File: src/rtl/sample_tx_scheduler_pkg.sv
// -----------------------------------------------------------------------------
// sample_tx_scheduler_pkg
// Shared definitions for the sample transmit scheduler: byte width, the frame
// FSM state encoding and a ceiling-log2 helper used to size the channel index,
// the round-robin pointer and the byte counter.
// -----------------------------------------------------------------------------
package sample_tx_scheduler_pkg;

  localparam int BYTE_W = 8;

  typedef enum logic [1:0] {
    IDLE   = 2'd0,
    HEADER = 2'd1,
    DATA   = 2'd2
  } state_t;

  // Ceiling log2, never below 1 so that single-entry ranges still get a
  // usable one-bit index.
  function automatic int clog2(input int n);
    int r;
    r = 0;
    for (int i = 0; i < 32; i++) begin
      if ((1 << r) < n) r = r + 1;
    end
    return (r < 1) ? 1 : r;
  endfunction

endpackage

File: src/rtl/sample_tx_scheduler_rr_arbiter.sv
// -----------------------------------------------------------------------------
// rr_arbiter
// Purely combinational round-robin arbiter. Picks the first requesting channel
// starting at ptr and wrapping at NUM_CH.
//   req  : per-channel request
//   ptr  : channel with highest priority this cycle
//   gnt  : one-hot grant (all-zero when nothing requests)
//   idx  : binary index of the granted channel (0 when nothing requests)
//   any  : at least one channel is requesting
// -----------------------------------------------------------------------------
module rr_arbiter #(
  parameter int NUM_CH = 4,
  parameter int IDX_W  = 2
) (
  input  logic [NUM_CH-1:0] req,
  input  logic [IDX_W-1:0]  ptr,
  output logic [NUM_CH-1:0] gnt,
  output logic [IDX_W-1:0]  idx,
  output logic              any
);

  int              c_int;
  logic [IDX_W-1:0] c_idx;

  // Walk offsets from the farthest to the nearest; the last hit written is
  // the nearest requester to ptr, so no priority flag is needed.
  always_comb begin
    gnt   = '0;
    idx   = '0;
    any   = 1'b0;
    c_int = 0;
    c_idx = '0;
    for (int k = NUM_CH - 1; k >= 0; k--) begin
      c_int = (int'(ptr) + k) % NUM_CH;
      c_idx = IDX_W'(c_int);
      if (req[c_idx]) begin
        gnt        = '0;
        gnt[c_idx] = 1'b1;
        idx        = c_idx;
        any        = 1'b1;
      end
    end
  end

endmodule

File: src/rtl/sample_tx_scheduler.sv
// -----------------------------------------------------------------------------
// sample_tx_scheduler
// Shares one byte-wide transmit link among NUM_CH sample sources. Grants
// sources round-robin, captures the granted word into a shadow register and
// sends an optional channel-tagged header followed by the word, MSB first,
// over a valid/ready handshake.
// Ports:
//   clk, rst    : clock (rising edge), asynchronous active-high reset
//   ch_valid    : per-channel sample available
//   ch_data     : channel i occupies bits [i*W +: W], W = WORD_BYTES*8
//   ch_ready    : one-hot grant, only while idle
//   tx_valid    : tx_byte is valid (registered)
//   tx_byte     : byte to transmit (registered)
//   tx_ready    : transmitter accepts tx_byte this cycle
//   busy        : a frame is in progress
//   frame_done  : one-cycle pulse after the last byte of a frame is accepted
// -----------------------------------------------------------------------------
module sample_tx_scheduler
  import sample_tx_scheduler_pkg::*;
#(
  parameter int          NUM_CH      = 4,
  parameter int          WORD_BYTES  = 4,
  parameter int          HEADER_EN   = 1,
  parameter logic [7:0]  HEADER_BASE = 8'hA0
) (
  input  logic                             clk,
  input  logic                             rst,
  input  logic [NUM_CH-1:0]                ch_valid,
  input  logic [NUM_CH*WORD_BYTES*8-1:0]   ch_data,
  output logic [NUM_CH-1:0]                ch_ready,
  output logic                             tx_valid,
  output logic [7:0]                       tx_byte,
  input  logic                             tx_ready,
  output logic                             busy,
  output logic                             frame_done
);

  localparam int WORD_W = WORD_BYTES * BYTE_W;
  localparam int IDX_W  = clog2(NUM_CH);
  localparam int CNT_W  = clog2(WORD_BYTES);
  localparam logic [CNT_W-1:0] LAST_CNT = CNT_W'(WORD_BYTES - 1);

  // Byte of a word counted from the MSB end: n=0 is the most significant.
  function automatic logic [BYTE_W-1:0] msb_byte(input logic [WORD_W-1:0] w,
                                                  input logic [CNT_W-1:0]  n);
    return w[(WORD_BYTES - 1 - int'(n)) * BYTE_W +: BYTE_W];
  endfunction

  state_t              state_q, state_d;
  logic [IDX_W-1:0]    rr_ptr_q, rr_ptr_d;
  logic [CNT_W-1:0]    byte_cnt_q, byte_cnt_d;
  logic [WORD_W-1:0]   shadow_q, shadow_d;
  logic [IDX_W-1:0]    idx_q, idx_d;
  logic                tx_valid_q, tx_valid_d;
  logic [BYTE_W-1:0]   tx_byte_q, tx_byte_d;
  logic                frame_done_q, frame_done_d;

  logic [NUM_CH-1:0]   arb_gnt;
  logic [IDX_W-1:0]    arb_idx;
  logic                arb_any;
  logic [WORD_W-1:0]   gnt_word;
  logic                hs;

  rr_arbiter #(
    .NUM_CH (NUM_CH),
    .IDX_W  (IDX_W)
  ) u_arb (
    .req (ch_valid),
    .ptr (rr_ptr_q),
    .gnt (arb_gnt),
    .idx (arb_idx),
    .any (arb_any)
  );

  assign gnt_word   = ch_data[int'(arb_idx) * WORD_W +: WORD_W];
  assign hs         = tx_valid_q & tx_ready;

  // Grant is only offered while idle, and never while reset is held.
  assign ch_ready   = (!rst && state_q == IDLE) ? arb_gnt : '0;
  assign tx_valid   = tx_valid_q;
  assign tx_byte    = tx_byte_q;
  assign busy       = (state_q != IDLE);
  assign frame_done = frame_done_q;

  always_ff @(posedge clk or posedge rst) begin
    if (rst) begin
      state_q      <= IDLE;
      rr_ptr_q     <= '0;
      byte_cnt_q   <= '0;
      shadow_q     <= '0;
      idx_q        <= '0;
      tx_valid_q   <= 1'b0;
      tx_byte_q    <= '0;
      frame_done_q <= 1'b0;
    end else begin
      state_q      <= state_d;
      rr_ptr_q     <= rr_ptr_d;
      byte_cnt_q   <= byte_cnt_d;
      shadow_q     <= shadow_d;
      idx_q        <= idx_d;
      tx_valid_q   <= tx_valid_d;
      tx_byte_q    <= tx_byte_d;
      frame_done_q <= frame_done_d;
    end
  end

  always_comb begin
    state_d      = state_q;
    rr_ptr_d     = rr_ptr_q;
    byte_cnt_d   = byte_cnt_q;
    shadow_d     = shadow_q;
    idx_d        = idx_q;
    tx_valid_d   = tx_valid_q;
    tx_byte_d    = tx_byte_q;
    frame_done_d = 1'b0;

    case (state_q)
      IDLE: begin
        if (arb_any) begin
          shadow_d   = gnt_word;
          idx_d      = arb_idx;
          rr_ptr_d   = (int'(arb_idx) == NUM_CH - 1) ? '0 : arb_idx + 1'b1;
          tx_valid_d = 1'b1;
          byte_cnt_d = '0;
          if (HEADER_EN != 0) begin
            state_d   = HEADER;
            tx_byte_d = HEADER_BASE | BYTE_W'(arb_idx);
          end else begin
            // No header: the first byte comes straight from the live input
            // because the shadow register is only being loaded this edge.
            state_d   = DATA;
            tx_byte_d = msb_byte(gnt_word, '0);
          end
        end
      end

      HEADER: begin
        if (hs) begin
          state_d    = DATA;
          byte_cnt_d = '0;
          tx_byte_d  = msb_byte(shadow_q, '0);
        end
      end

      DATA: begin
        if (hs) begin
          if (byte_cnt_q == LAST_CNT) begin
            state_d      = IDLE;
            tx_valid_d   = 1'b0;
            frame_done_d = 1'b1;
          end else begin
            byte_cnt_d = byte_cnt_q + 1'b1;
            tx_byte_d  = msb_byte(shadow_q, byte_cnt_q + 1'b1);
          end
        end
      end

      default: begin
        state_d    = IDLE;
        tx_valid_d = 1'b0;
      end
    endcase
  end

endmodule

File: config.mk
export PLATFORM = ihp-sg13g2
export DESIGN_NAME = sample_tx_scheduler
export DESIGN_NICKNAME = d
export VERILOG_FILES = /design/src/rtl/sample_tx_scheduler_pkg.sv /design/src/rtl/sample_tx_scheduler_rr_arbiter.sv /design/src/rtl/sample_tx_scheduler.sv
export SDC_FILE = /design/constraint.sdc
export NUM_CORES = 1
export LEC_CHECK = 0
export BUFFER_PORTS_ARGS = -buffer_cell sg13g2_buf_2
export CORE_UTILIZATION = 35
export CTS_CLUSTER_SIZE = 6
export DETAILED_ROUTE_END_ITERATION = 8
export SETUP_SLACK_MARGIN = 0.4
export SYNTH_ARGS = -nofsm -noshare
export SYNTH_HDL_FRONTEND = slang
export SYNTH_SLANG_ARGS = --single-unit
File: constraint.sdc
create_clock -name clk -period 1.4 [get_ports clk]
set_clock_uncertainty 0.15 [all_clocks]
set_input_delay 0.28 -clock clk [delete_from_list [all_inputs] [get_ports clk]]
set_output_delay 0.28 -clock clk [all_outputs]
set_load 0.02 [all_outputs]
==> key figures, run 1 <==
Detailed routing
  – Routed len/inst: between 20 and 30 um
  – Drt first pass iters: 4
  – Routed via count: 3,436
  – DR DRC count: 0
  – Total Wirelength: between 15 and 20 mm
  – Vias per inst: 5.69
  – Antenna Nets Post-Route: 0
  – DR iter-0 viols: between 150 and 200

Min path
  – Min-Delay Path Class: flop to flop
  – Hold Path Sink: tx_byte[1]
  – WHS Path Cells: 2
  – Hold_sp: tx_byte[1]

Die
  – Die ar.: roughly 28,000 um2
  – Cell Rows: 34
  – Num ports: 150
  – Die Width: roughly 170 um
  – Initial Util: 0.361
  – Core ar.: roughly 17,000 um2
  – Die Height: ~170 um
  – Well tap count: 0

Synth
  – Sequential area share after synthesis: 0.385
  – Mapped Area: slightly above 6000 um2
  – Netlist cell types: 25
  – Synth Instances: 365
  – Syn_area_per_cell: about 17 um2
  – Ranking of synthesized cells by area: dfrbpq_1 39%, mux2_1 21%, a22oi_1 7.3%
  – Share of the synthesized area in the top cell type: 0.385
  – Net Count, Synth: 500
  – YS warnings: 1
  – Leading area contributor after synthesis: dfrbpq_1
  – Synth Register Bits: between 40 and 50

Layout
  – Final core utilization: 0.535
  – Nets: roughly 740
  – Filler cells: ~960
  – Commonest non-fill, non-tap cells in the layout: 153 x buf_2, 71 x mux2_1, 54 x buf_1, 41 x nand2b_1, 41 x a22oi_1
  – Final instance area: ~9000 um2
  – ANT cells: 0
  – Layout area overhead: 48.0%
  – Share of cells above drive strength 1: 0.450
  – Reg area: about 2400 um2
  – Commonest non-fill, non-tap cell in the layout: buf_2
  – Area of the multi-input gates: about 3400 um2

Clock tree
  – CTS tree: built
  – CTS max path bufs: 2
  – TritonCTS buffer count: 9
  – Root Buffer: buf_4
  – H-tree depth: 3
  – Clk sinks: 48
  – Worst skew pair latency: approximately 0.23 ns
  – Clock transition at path regs: about 0.050 ns

Setup path
  – Largest stage delay, worst path: approximately 0.22 ns
  – Setup CP Type: flop to output port
  – Reg2reg start: rr_ptr_q[1]
  – Critical path endpoint category: output port
  – Flop-to-flop setup slack: -0.11 ns
  – WP data arrival: roughly 1.1 ns
  – CP Cell Sequence: buf_2 -> a21o_1 -> a21oi_2 -> o21ai_1 -> buf_2 -> buf_8 -> nor2_2 -> buf_8
  – Highest net fanout along the worst path: 6
  – CP max stage cell: dfrbpq_2
  – Req. time, crit path: 0.97 ns
  – FF-to-FF End: shadow_q[25]
  – Worst r2r path cells: 11
  – Critical path startpoint category: flop

Timing
  – Fmax: approximately 640 MHz
  – Final Max Tran Viols: 0
  – Max-fanout violation count: 0
  – Worst-margin pin slew: about 0.26 ns
  – Total negative slack: -2.93 ns
  – Min Tclk post-route: around 1.6 ns
  – Min setup slack post-route: -0.156 ns
  – Unrepaired setup endpoints after global routing: yes
  – Slew HR: 0.896
  – Final Cycle Share: 1.11
  – Final Hold Fails: 0
  – Final setup violation count: 37

Global routing
  – Largest net degree at the start of global routing: 9
  – Grt total ovfl: 0
  – Initial antenna violation count: 0
  – GRT Total Usage: 0.0768
  – First-pass GRT wire length: around 24 mm
  – Number of global-route vias before repair: roughly 3.5k

Flow run
  – Max Cap Viol: 0

Power
  – Static Leakage: 0.572 uW
  – Pwr/cell area: 901 nW/um2
  – Final total power: between 8000 and 9000 uW
  – VDD IR max: 0.0103 V

Place
  – Placed cell areas: ~8000 um2
  – Detailed placement HPWL: around 13 mm
  – RD Place Congestion: around 0.58
  – I/O Buffers: around 150

Status
  – Failing checks: setup timing
  – Status: complete, but fails checks
[through the flow]
stage | worst slack (ns) | hold slack (ns) | std cells
floorplan | 0.0301 | 0.157 | 365
global placement | -0.125 | 0.141 | 560
detailed placement | -0.119 | 0.141 | 560
CTS | -0.137 | 0.155 | 594
global route | -0.238 | 0.146 | 604
finish | -0.156 | 0.160 | 604
[how the worst max path moves through the flow]
stage / startpoint / endpoint / slack (ns) / cells after the start
3_3_place_gp: ch_valid[0] / shadow_q[18] / -0.13 / 10
5_1_grt: rr_ptr_q[1] / ch_ready[3] / -0.24 / 8
6_report: rr_ptr_q[1] / ch_ready[3] / -0.16 / 8
2_1_floorplan: ch_valid[0] / shadow_q[24] / 0.03 / 9
3_5_place_dp: ch_valid[0] / byte_cnt_q[0] / -0.12 / 9
4_1_cts: rr_ptr_q[1] / ch_ready[3] / -0.14 / 9
[metal layers]
metal   up-vias  global-route usage  routed length, um
Metal4        0             0.00131                603
Metal2     1517               0.214               9550
Metal1     1819                   -                  -
Metal5        -                   0                  0
Metal3      100               0.106               6270
[flip-flops by register name (all words and copies together), names as in the netlist]
| signal | cells |
|---|---|
| rr_ptr_q | 2 |
| byte_cnt_q | 2 |
| state_q | 2 |
| shadow_q | 32 |
| frame_done | 1 |
| tx_valid | 1 |
| tx_byte | 8 |
[worst max-delay path, delay by kind of cell, from the launching register on]
kind	cells	cell delay [ns]
buffers and inverters	4	0.36
AO/OA/AOI/OAI	3	0.27
flip-flops	1	0.22
AND/OR/NAND/NOR	1	0.04
[Yosys cell counts, drive strengths merged]
library cell,count
a22oi,41
o21ai,13
nor2b,4
a21o,1
nand3,3
mux4,2
nand2,42
a221oi,2
nor4,1
mux2,71
nand2b,41
and3,2
nor2,23
or2,5
dfrbpq,48
buf,32
a21oi,23
inv,6
nor3,5
[layout make-up]
class | instances | share of cell area
clock buffer | 9 | 0.0145
inverter | 6 | 0.00482
multi-input combinational | 279 | 0.375
sequential | 48 | 0.263
timing repair buffer | 262 | 0.343
[kinds of logic (layout without fill, tap and decap cells)]
logic type | after synthesis | in the layout | synth area share
and+or+nand+nor | 126 | 126 | 0.172
AOI/OAI and AO/OA | 80 | 80 | 0.133
muxes | 73 | 73 | 0.223
DFF | 48 | 48 | 0.385
buffers and inverters | 38 | 277 | 0.0859
[what timing repair did]
item | CTS | global route
setup buffers | 25 | 10
gates resized for setup | 53 | 49
pin swaps | 27 | 31
endpoints found under the setup margin | 50 | 61
hold buffers | 0 | 0
[where the power goes]
| part | total, uW | switching, uW | internal (uW) |
|---|---|---|---|
| combinational | 4470 | 1720 | 2750 |
| sequential | 3150 | 348 | 2800 |
| clock | 523 | 286 | 236 |
| total | 8140 | 2350 | 5790 |
No activity file was read; power rests on OpenSTA's default activity.
==> inputs of run 2 (changes only) <==
CORE_UTILIZATION = 46   (was 35)
PLACE_DENSITY = 0.78   (was default)
SKIP_LAST_GASP = 1   (was default)
==> key figures, run 2 (synthesis gave the netlist of run 1 again) <==
Status
  – Status: complete, but fails checks
  – Failing checks: setup timing

Layout
  – Commonest non-fill, non-tap cells in the layout: 155 x buf_2, 71 x mux2_1, 53 x buf_1, 41 x nand2b_1, 41 x a22oi_1
  – Final instance area: 9110 um2
  – Max FFs per register: 32
  – ANT cells: 0
  – Share of cells above drive strength 1: 0.452
  – Layout area overhead: 49.1%
  – Largest Register: shadow_q
  – Reg area: between 2000 and 2500 um2
  – Nets: roughly 740
  – Commonest non-fill, non-tap cell in the layout: buf_2
  – Area of the multi-input gates: roughly 3400 um2
  – Filler cells: between 500 and 600

Timing
  – Slew HR: 0.909
  – Min setup slack post-route: -0.103 ns
  – Worst-margin pin slew: 0.227 ns
  – Min Tclk post-route: approximately 1.5 ns
  – Unrepaired setup endpoints after global routing: yes
  – Fmax: 665 MHz
  – Final Max Tran Viols: 0
  – Total negative slack: -2.16 ns
  – Max-fanout violation count: 0
  – Final hold slack: 0.161 ns
  – Final Cycle Share: 1.07
  – Final Hold Fails: 0
  – Final setup violation count: 39

Global routing
  – Number of global-route vias before repair: ~3.6k
  – Largest net degree at the start of global routing: 9
  – Grt total ovfl: 0
  – First-pass GRT wire length: approximately 23 mm
  – GRT Total Usage: 0.0922
  – Initial antenna violation count: 0

Clock tree
  – Worst skew pair latency: approximately 0.23 ns
  – H-tree depth: 3
  – # hold bufs at CTS: 0
  – CTS tree: built
  – Clk sinks: 48
  – CTS max path bufs: 2
  – TritonCTS buffer count: 9
  – Clock transition at path regs: ~0.050 ns
  – Root Buffer: buf_4

Place
  – Placed cell areas: around 8000 um2
  – I/O Buffers: between 100 and 150
  – Detailed placement HPWL: about 13 mm
  – RD Place Congestion: 0.596

Detailed routing
  – DR iter-0 viols: 242
  – Drt first pass iters: 4
  – Vias per inst: around 6.0
  – DR DRC count: 0
  – Total Wirelength: about 17 mm
  – Antenna Nets Post-Route: 0
  – Routed via count: 3,565
  – Routed len/inst: 28.1 um

Setup path
  – Critical path startpoint category: flop
  – WP data arrival: ~1.1 ns
  – Crit-path most repeated cell: nand2_2
  – Setup CP Type: flop to output port
  – Highest net fanout along the worst path: 7
  – Buf/Inv on CP: 3
  – Largest stage delay, worst path: 0.22 ns
  – Crit-path leading delay family: buffers and inverters
  – Req. time, crit path: slightly below 1 ns
  – CP Cell Sequence: buf_1 -> nand2_2 -> a21oi_2 -> nor3_2 -> buf_2 -> nand2_2 -> nor2_2 -> buf_8
  – CP max stage cell: dfrbpq_2
  – Critical path endpoint category: output port

Die
  – Die Height: approximately 150 um
  – Initial Util: 0.469
  – Cell Rows: 30
  – Die ar.: approximately 23,000 um2
  – Core ar.: 13,000 um2
  – Num ports: 150
  – Die Width: 150 um
  – Well tap count: 0

Min path
  – Min-Delay Path Class: flop to flop

Power
  – Pwr/cell area: roughly 910 nW/um2
  – Static Leakage: 0.337 uW
  – VDD IR max: between 0.015 and 0.02 V
  – Final total power: around 8300 uW

Flow run
  – Max Cap Viol: 0
-- run 2: changes by cell type in the layout (fill, tap and decap cells not counted), sizes merged --
cell  previous run  this run
buf            271       266
-- run 2: layer usage --
metal | up-vias | routed length [um] | track usage
Metal1 | 1806 | - | -
Metal2 | 1602 | 9370 | 0.249
Metal3 | 157 | 6410 | 0.131
Metal4 | 0 | 1070 | 0.00266
Metal5 | - | 0 | 0
-- run 2: timing repair --
action	4_1_cts	5_1_grt
endpoints found under the setup margin	50	62
cloned	0	0
endpoints found under the hold margin	0	0
setup buffers	20	13
gates resized for setup	48	57
pin swaps	13	22
-- run 2: power breakdown --
group          total, uW  switching (uW)  internal, uW
Clock                511             275           236
Combinational       4600            1820          2780
Sequential          3140             340          2800
-- run 2: final timing paths --
kind                            slack, ns           end  cells after the start        start
worst min-delay path                 0.16    tx_byte[2]                      2   tx_byte[2]
min in group asynchronous            0.27   shadow_q[1]                      3          rst
worst min register to register       0.16    tx_byte[2]                      2   tx_byte[2]
worst max-delay path                -0.10   ch_ready[3]                      8  rr_ptr_q[1]
max in group asynchronous            0.55    tx_byte[5]                      4          rst
worst max register to register      -0.10  shadow_q[10]                     12  rr_ptr_q[1]
-- run 2: layout make-up --
cell class	instances	area share
Multi-Input combinational cell	279	0.373
Clock buffer	9	0.0143
Sequential cell	48	0.261
Timing Repair Buffer	257	0.347
Inverter	6	0.00458
-- run 2: per-stage QoR --
stage	instances	worst slack [ns]	util
detailed placement	557	-0.188	0.612
floorplan	365	0.0301	-
finish	599	-0.103	0.700
CTS	586	-0.0764	0.656
global placement	557	-0.132	0.612
global route	599	-0.210	0.700
-- run 2: worst min-delay path, stage by stage (launching register included) --
cell      delay (ns)
dfrbpq_2        0.20
nor2_2          0.05
a21oi_2         0.03
==> inputs of run 3 (changes only) <==
ABC_AREA = 1   (was default)
CORE_UTILIZATION = 49   (was 46)
PLACE_DENSITY = 0.8   (was 0.78)
==> key figures, run 3 <==
Synth
  – Ranking of synthesized cells by area: dfrbpq_1 31%, nand2_1 22%, nand3_1 18%
  – Syn_area_per_cell: 10.9 um2
  – YS warnings: 1
  – Most frequent cell after synthesis: nand2_1
  – Synth Instances: between 600 and 700
  – Mapped Area: around 7500 um2
  – Synth top cells by count: 225 x nand2_1, 145 x nand3_1, 112 x inv_1
  – Ys flop type: dfrbpq_1
  – Sequential area share after synthesis: 0.314
  – Share of the synthesized area in the top cell type: 0.314
  – Leading area contributor after synthesis: dfrbpq_1
  – Netlist cell types: 27
  – Synth Register Bits: 48
  – Net Count, Synth: ~820

Setup path
  – Critical path endpoint category: output port
  – Crit-path leading delay family: simple AND/OR/NAND/NOR gates
  – Reg2reg start: rr_ptr_q[0]
  – Largest stage delay, worst path: 0.24 ns
  – FF-to-FF End: shadow_q[17]
  – CP Cell Sequence: buf_8 -> xor2_1 -> nor2_2 -> nor2_2 -> buf_1 -> nand3_1 -> a21oi_1 -> nand2b_1 -> nor2b_2 -> buf_8
  – Flop-to-flop setup slack: -0.50 ns
  – Critical path startpoint category: flop
  – Req. time, crit path: between 0.9 and 1 ns
  – Highest net fanout along the worst path: 6
  – Worst r2r path cells: 15
  – Buf/Inv on CP: 3
  – CP max stage cell: dfrbpq_2
  – WP data arrival: 1.49 ns
  – Setup CP Type: flop to output port

Detailed routing
  – Total Wirelength: between 20 and 25 mm
  – DR DRC count: 0
  – Routed len/inst: between 20 and 25 um
  – Vias per inst: between 5 and 6
  – Routed via count: approximately 5.3k
  – Antenna Nets Post-Route: 0
  – Drt first pass iters: 4
  – DR iter-0 viols: 342

Clock tree
  – TritonCTS buffer count: 9
  – H-tree depth: 3
  – Worst skew pair latency: roughly 0.24 ns
  – Root Buffer: buf_4
  – Clk sinks: 48
  – CTS tree: built
  – Clock transition at path regs: approximately 0.050 ns
  – CTS max path bufs: 2

Die
  – Initial Util: 0.504
  – Cell Rows: 32
  – Die Height: approximately 160 um
  – Num ports: 150
  – Die Width: 159 um
  – Well tap count: 0
  – Die ar.: roughly 25,000 um2
  – Core ar.: 14,900 um2

Global routing
  – Largest net degree at the start of global routing: 9
  – Initial antenna violation count: 0
  – GRT Total Usage: 0.106
  – First-pass GRT wire length: roughly 32 mm
  – Grt total ovfl: 0
  – Number of global-route vias before repair: roughly 5.2k

Place
  – Detailed placement HPWL: approximately 16 mm
  – Placed cell count: between 900 and 1k
  – Placed cell areas: approximately 9600 um2
  – RD Place Congestion: 0.580
  – I/O Buffers: about 150

Layout
  – Final Non-Filler Cells: roughly 960
  – Area of the multi-input gates: slightly above 4000 um2
  – Max FFs per register: 32
  – Filler cells: ~740
  – Nets: ~1.1k
  – Commonest non-fill, non-tap cell in the layout: nand2_1
  – Largest Register: shadow_q
  – Reg area: ~2400 um2
  – Share of cells above drive strength 1: 0.291
  – ANT cells: 0
  – Commonest non-fill, non-tap cells in the layout: 210 x nand2_1, 167 x buf_2, 145 x nand3_1, 108 x inv_1, 90 x buf_1
  – Final instance area: about 10,000 um2
  – Layout area overhead: 39.9%

Timing
  – Worst-margin pin slew: about 0.29 ns
  – Min setup slack post-route: -0.519 ns
  – Total negative slack: -22.59 ns
  – Final Cycle Share: 1.37
  – Slew HR: 0.883
  – Final Max Tran Viols: 0
  – Final Hold Fails: 0
  – Max-fanout violation count: 0
  – Min Tclk post-route: between 1.5 and 2 ns
  – Fmax: ~520 MHz
  – Unrepaired setup endpoints after global routing: yes
  – Final setup violation count: roughly 50
  – Final hold slack: 0.111 ns

Min path
  – Min-Delay Path Class: input pin to flop
  – Hold Path Sink: frame_done
  – WHS Path Cells: 3
  – Hold_sp: tx_ready

Status
  – Failing checks: setup timing
  – Status: complete, but fails checks

Flow run
  – Max Cap Viol: 0
-- run 3: routing by layer --
metal	share of wire	routed length (um)	GRT usage	vias to the layer above
Metal5	0	0	0	-
Metal4	0.065	1330	0.00303	0
Metal3	0.39	8080	0.152	223
Metal2	0.54	11100	0.286	2345
Metal1	-	-	-	2692
-- run 3: cells by family (layout without fill, tap and decap cells) --
| logic type | after synthesis | after routing | synth area share |
|---|---|---|---|
| AND/OR/NAND/NOR | 441 | 441 | 0.479 |
| buffers and inverters | 159 | 427 | 0.152 |
| flip-flops | 48 | 48 | 0.314 |
| AO/OA/AOI/OAI | 37 | 37 | 0.0482 |
| XOR/XNOR | 2 | 2 | 0.00388 |
| multiplexers | 1 | 1 | 0.00242 |
-- run 3: repair_timing --
action | in CTS | in global routing
setup buffers | 27 | 4
hold endpoints to repair | 0 | 0
pin swaps | 14 | 4
setup endpoints to repair | 52 | 62
resized for setup | 54 | 28
hold buffers | 0 | 0
-- run 3: per-stage QoR --
stage | worst slack (ns) | utilization
global placement | -0.285 | 0.643
finish | -0.519 | 0.704
detailed placement | -0.357 | 0.643
global route | -0.650 | 0.704
CTS | -0.467 | 0.689
floorplan | -0.142 | -
-- run 3: final cells by class --
cell class | count | share of cell area
clock buffer | 16 | 0.0173
inverter | 114 | 0.0610
timing repair buffer | 297 | 0.304
multi-input combinational | 481 | 0.391
sequential | 48 | 0.227
-- run 3: worst max path at each step --
stage                           start           end  slack, ns  cells after the start
after global placement    ch_valid[0]  shadow_q[15]      -0.28                     15
after floorplan           rr_ptr_q[0]   ch_ready[3]      -0.14                     11
after detailed placement  ch_valid[0]  shadow_q[28]      -0.36                     14
after CTS                 rr_ptr_q[0]   ch_ready[2]      -0.47                     10
after global routing      rr_ptr_q[0]  shadow_q[20]      -0.65                     15
final                     rr_ptr_q[0]   ch_ready[1]      -0.52                     10
-- run 3: worst reg2reg max path, delay by kind of cell (launching register included) --
family                 cells  stage delay [ns]
buffers and inverters      8             0.76
AND/OR/NAND/NOR            6             0.46
flip-flops                 1             0.24
XOR/XNOR                   1             0.17
Power of run 3 is left out: the tool's default activity adds up to more than one toggle a clock period on the data nets, which glitch-free logic cannot reach.
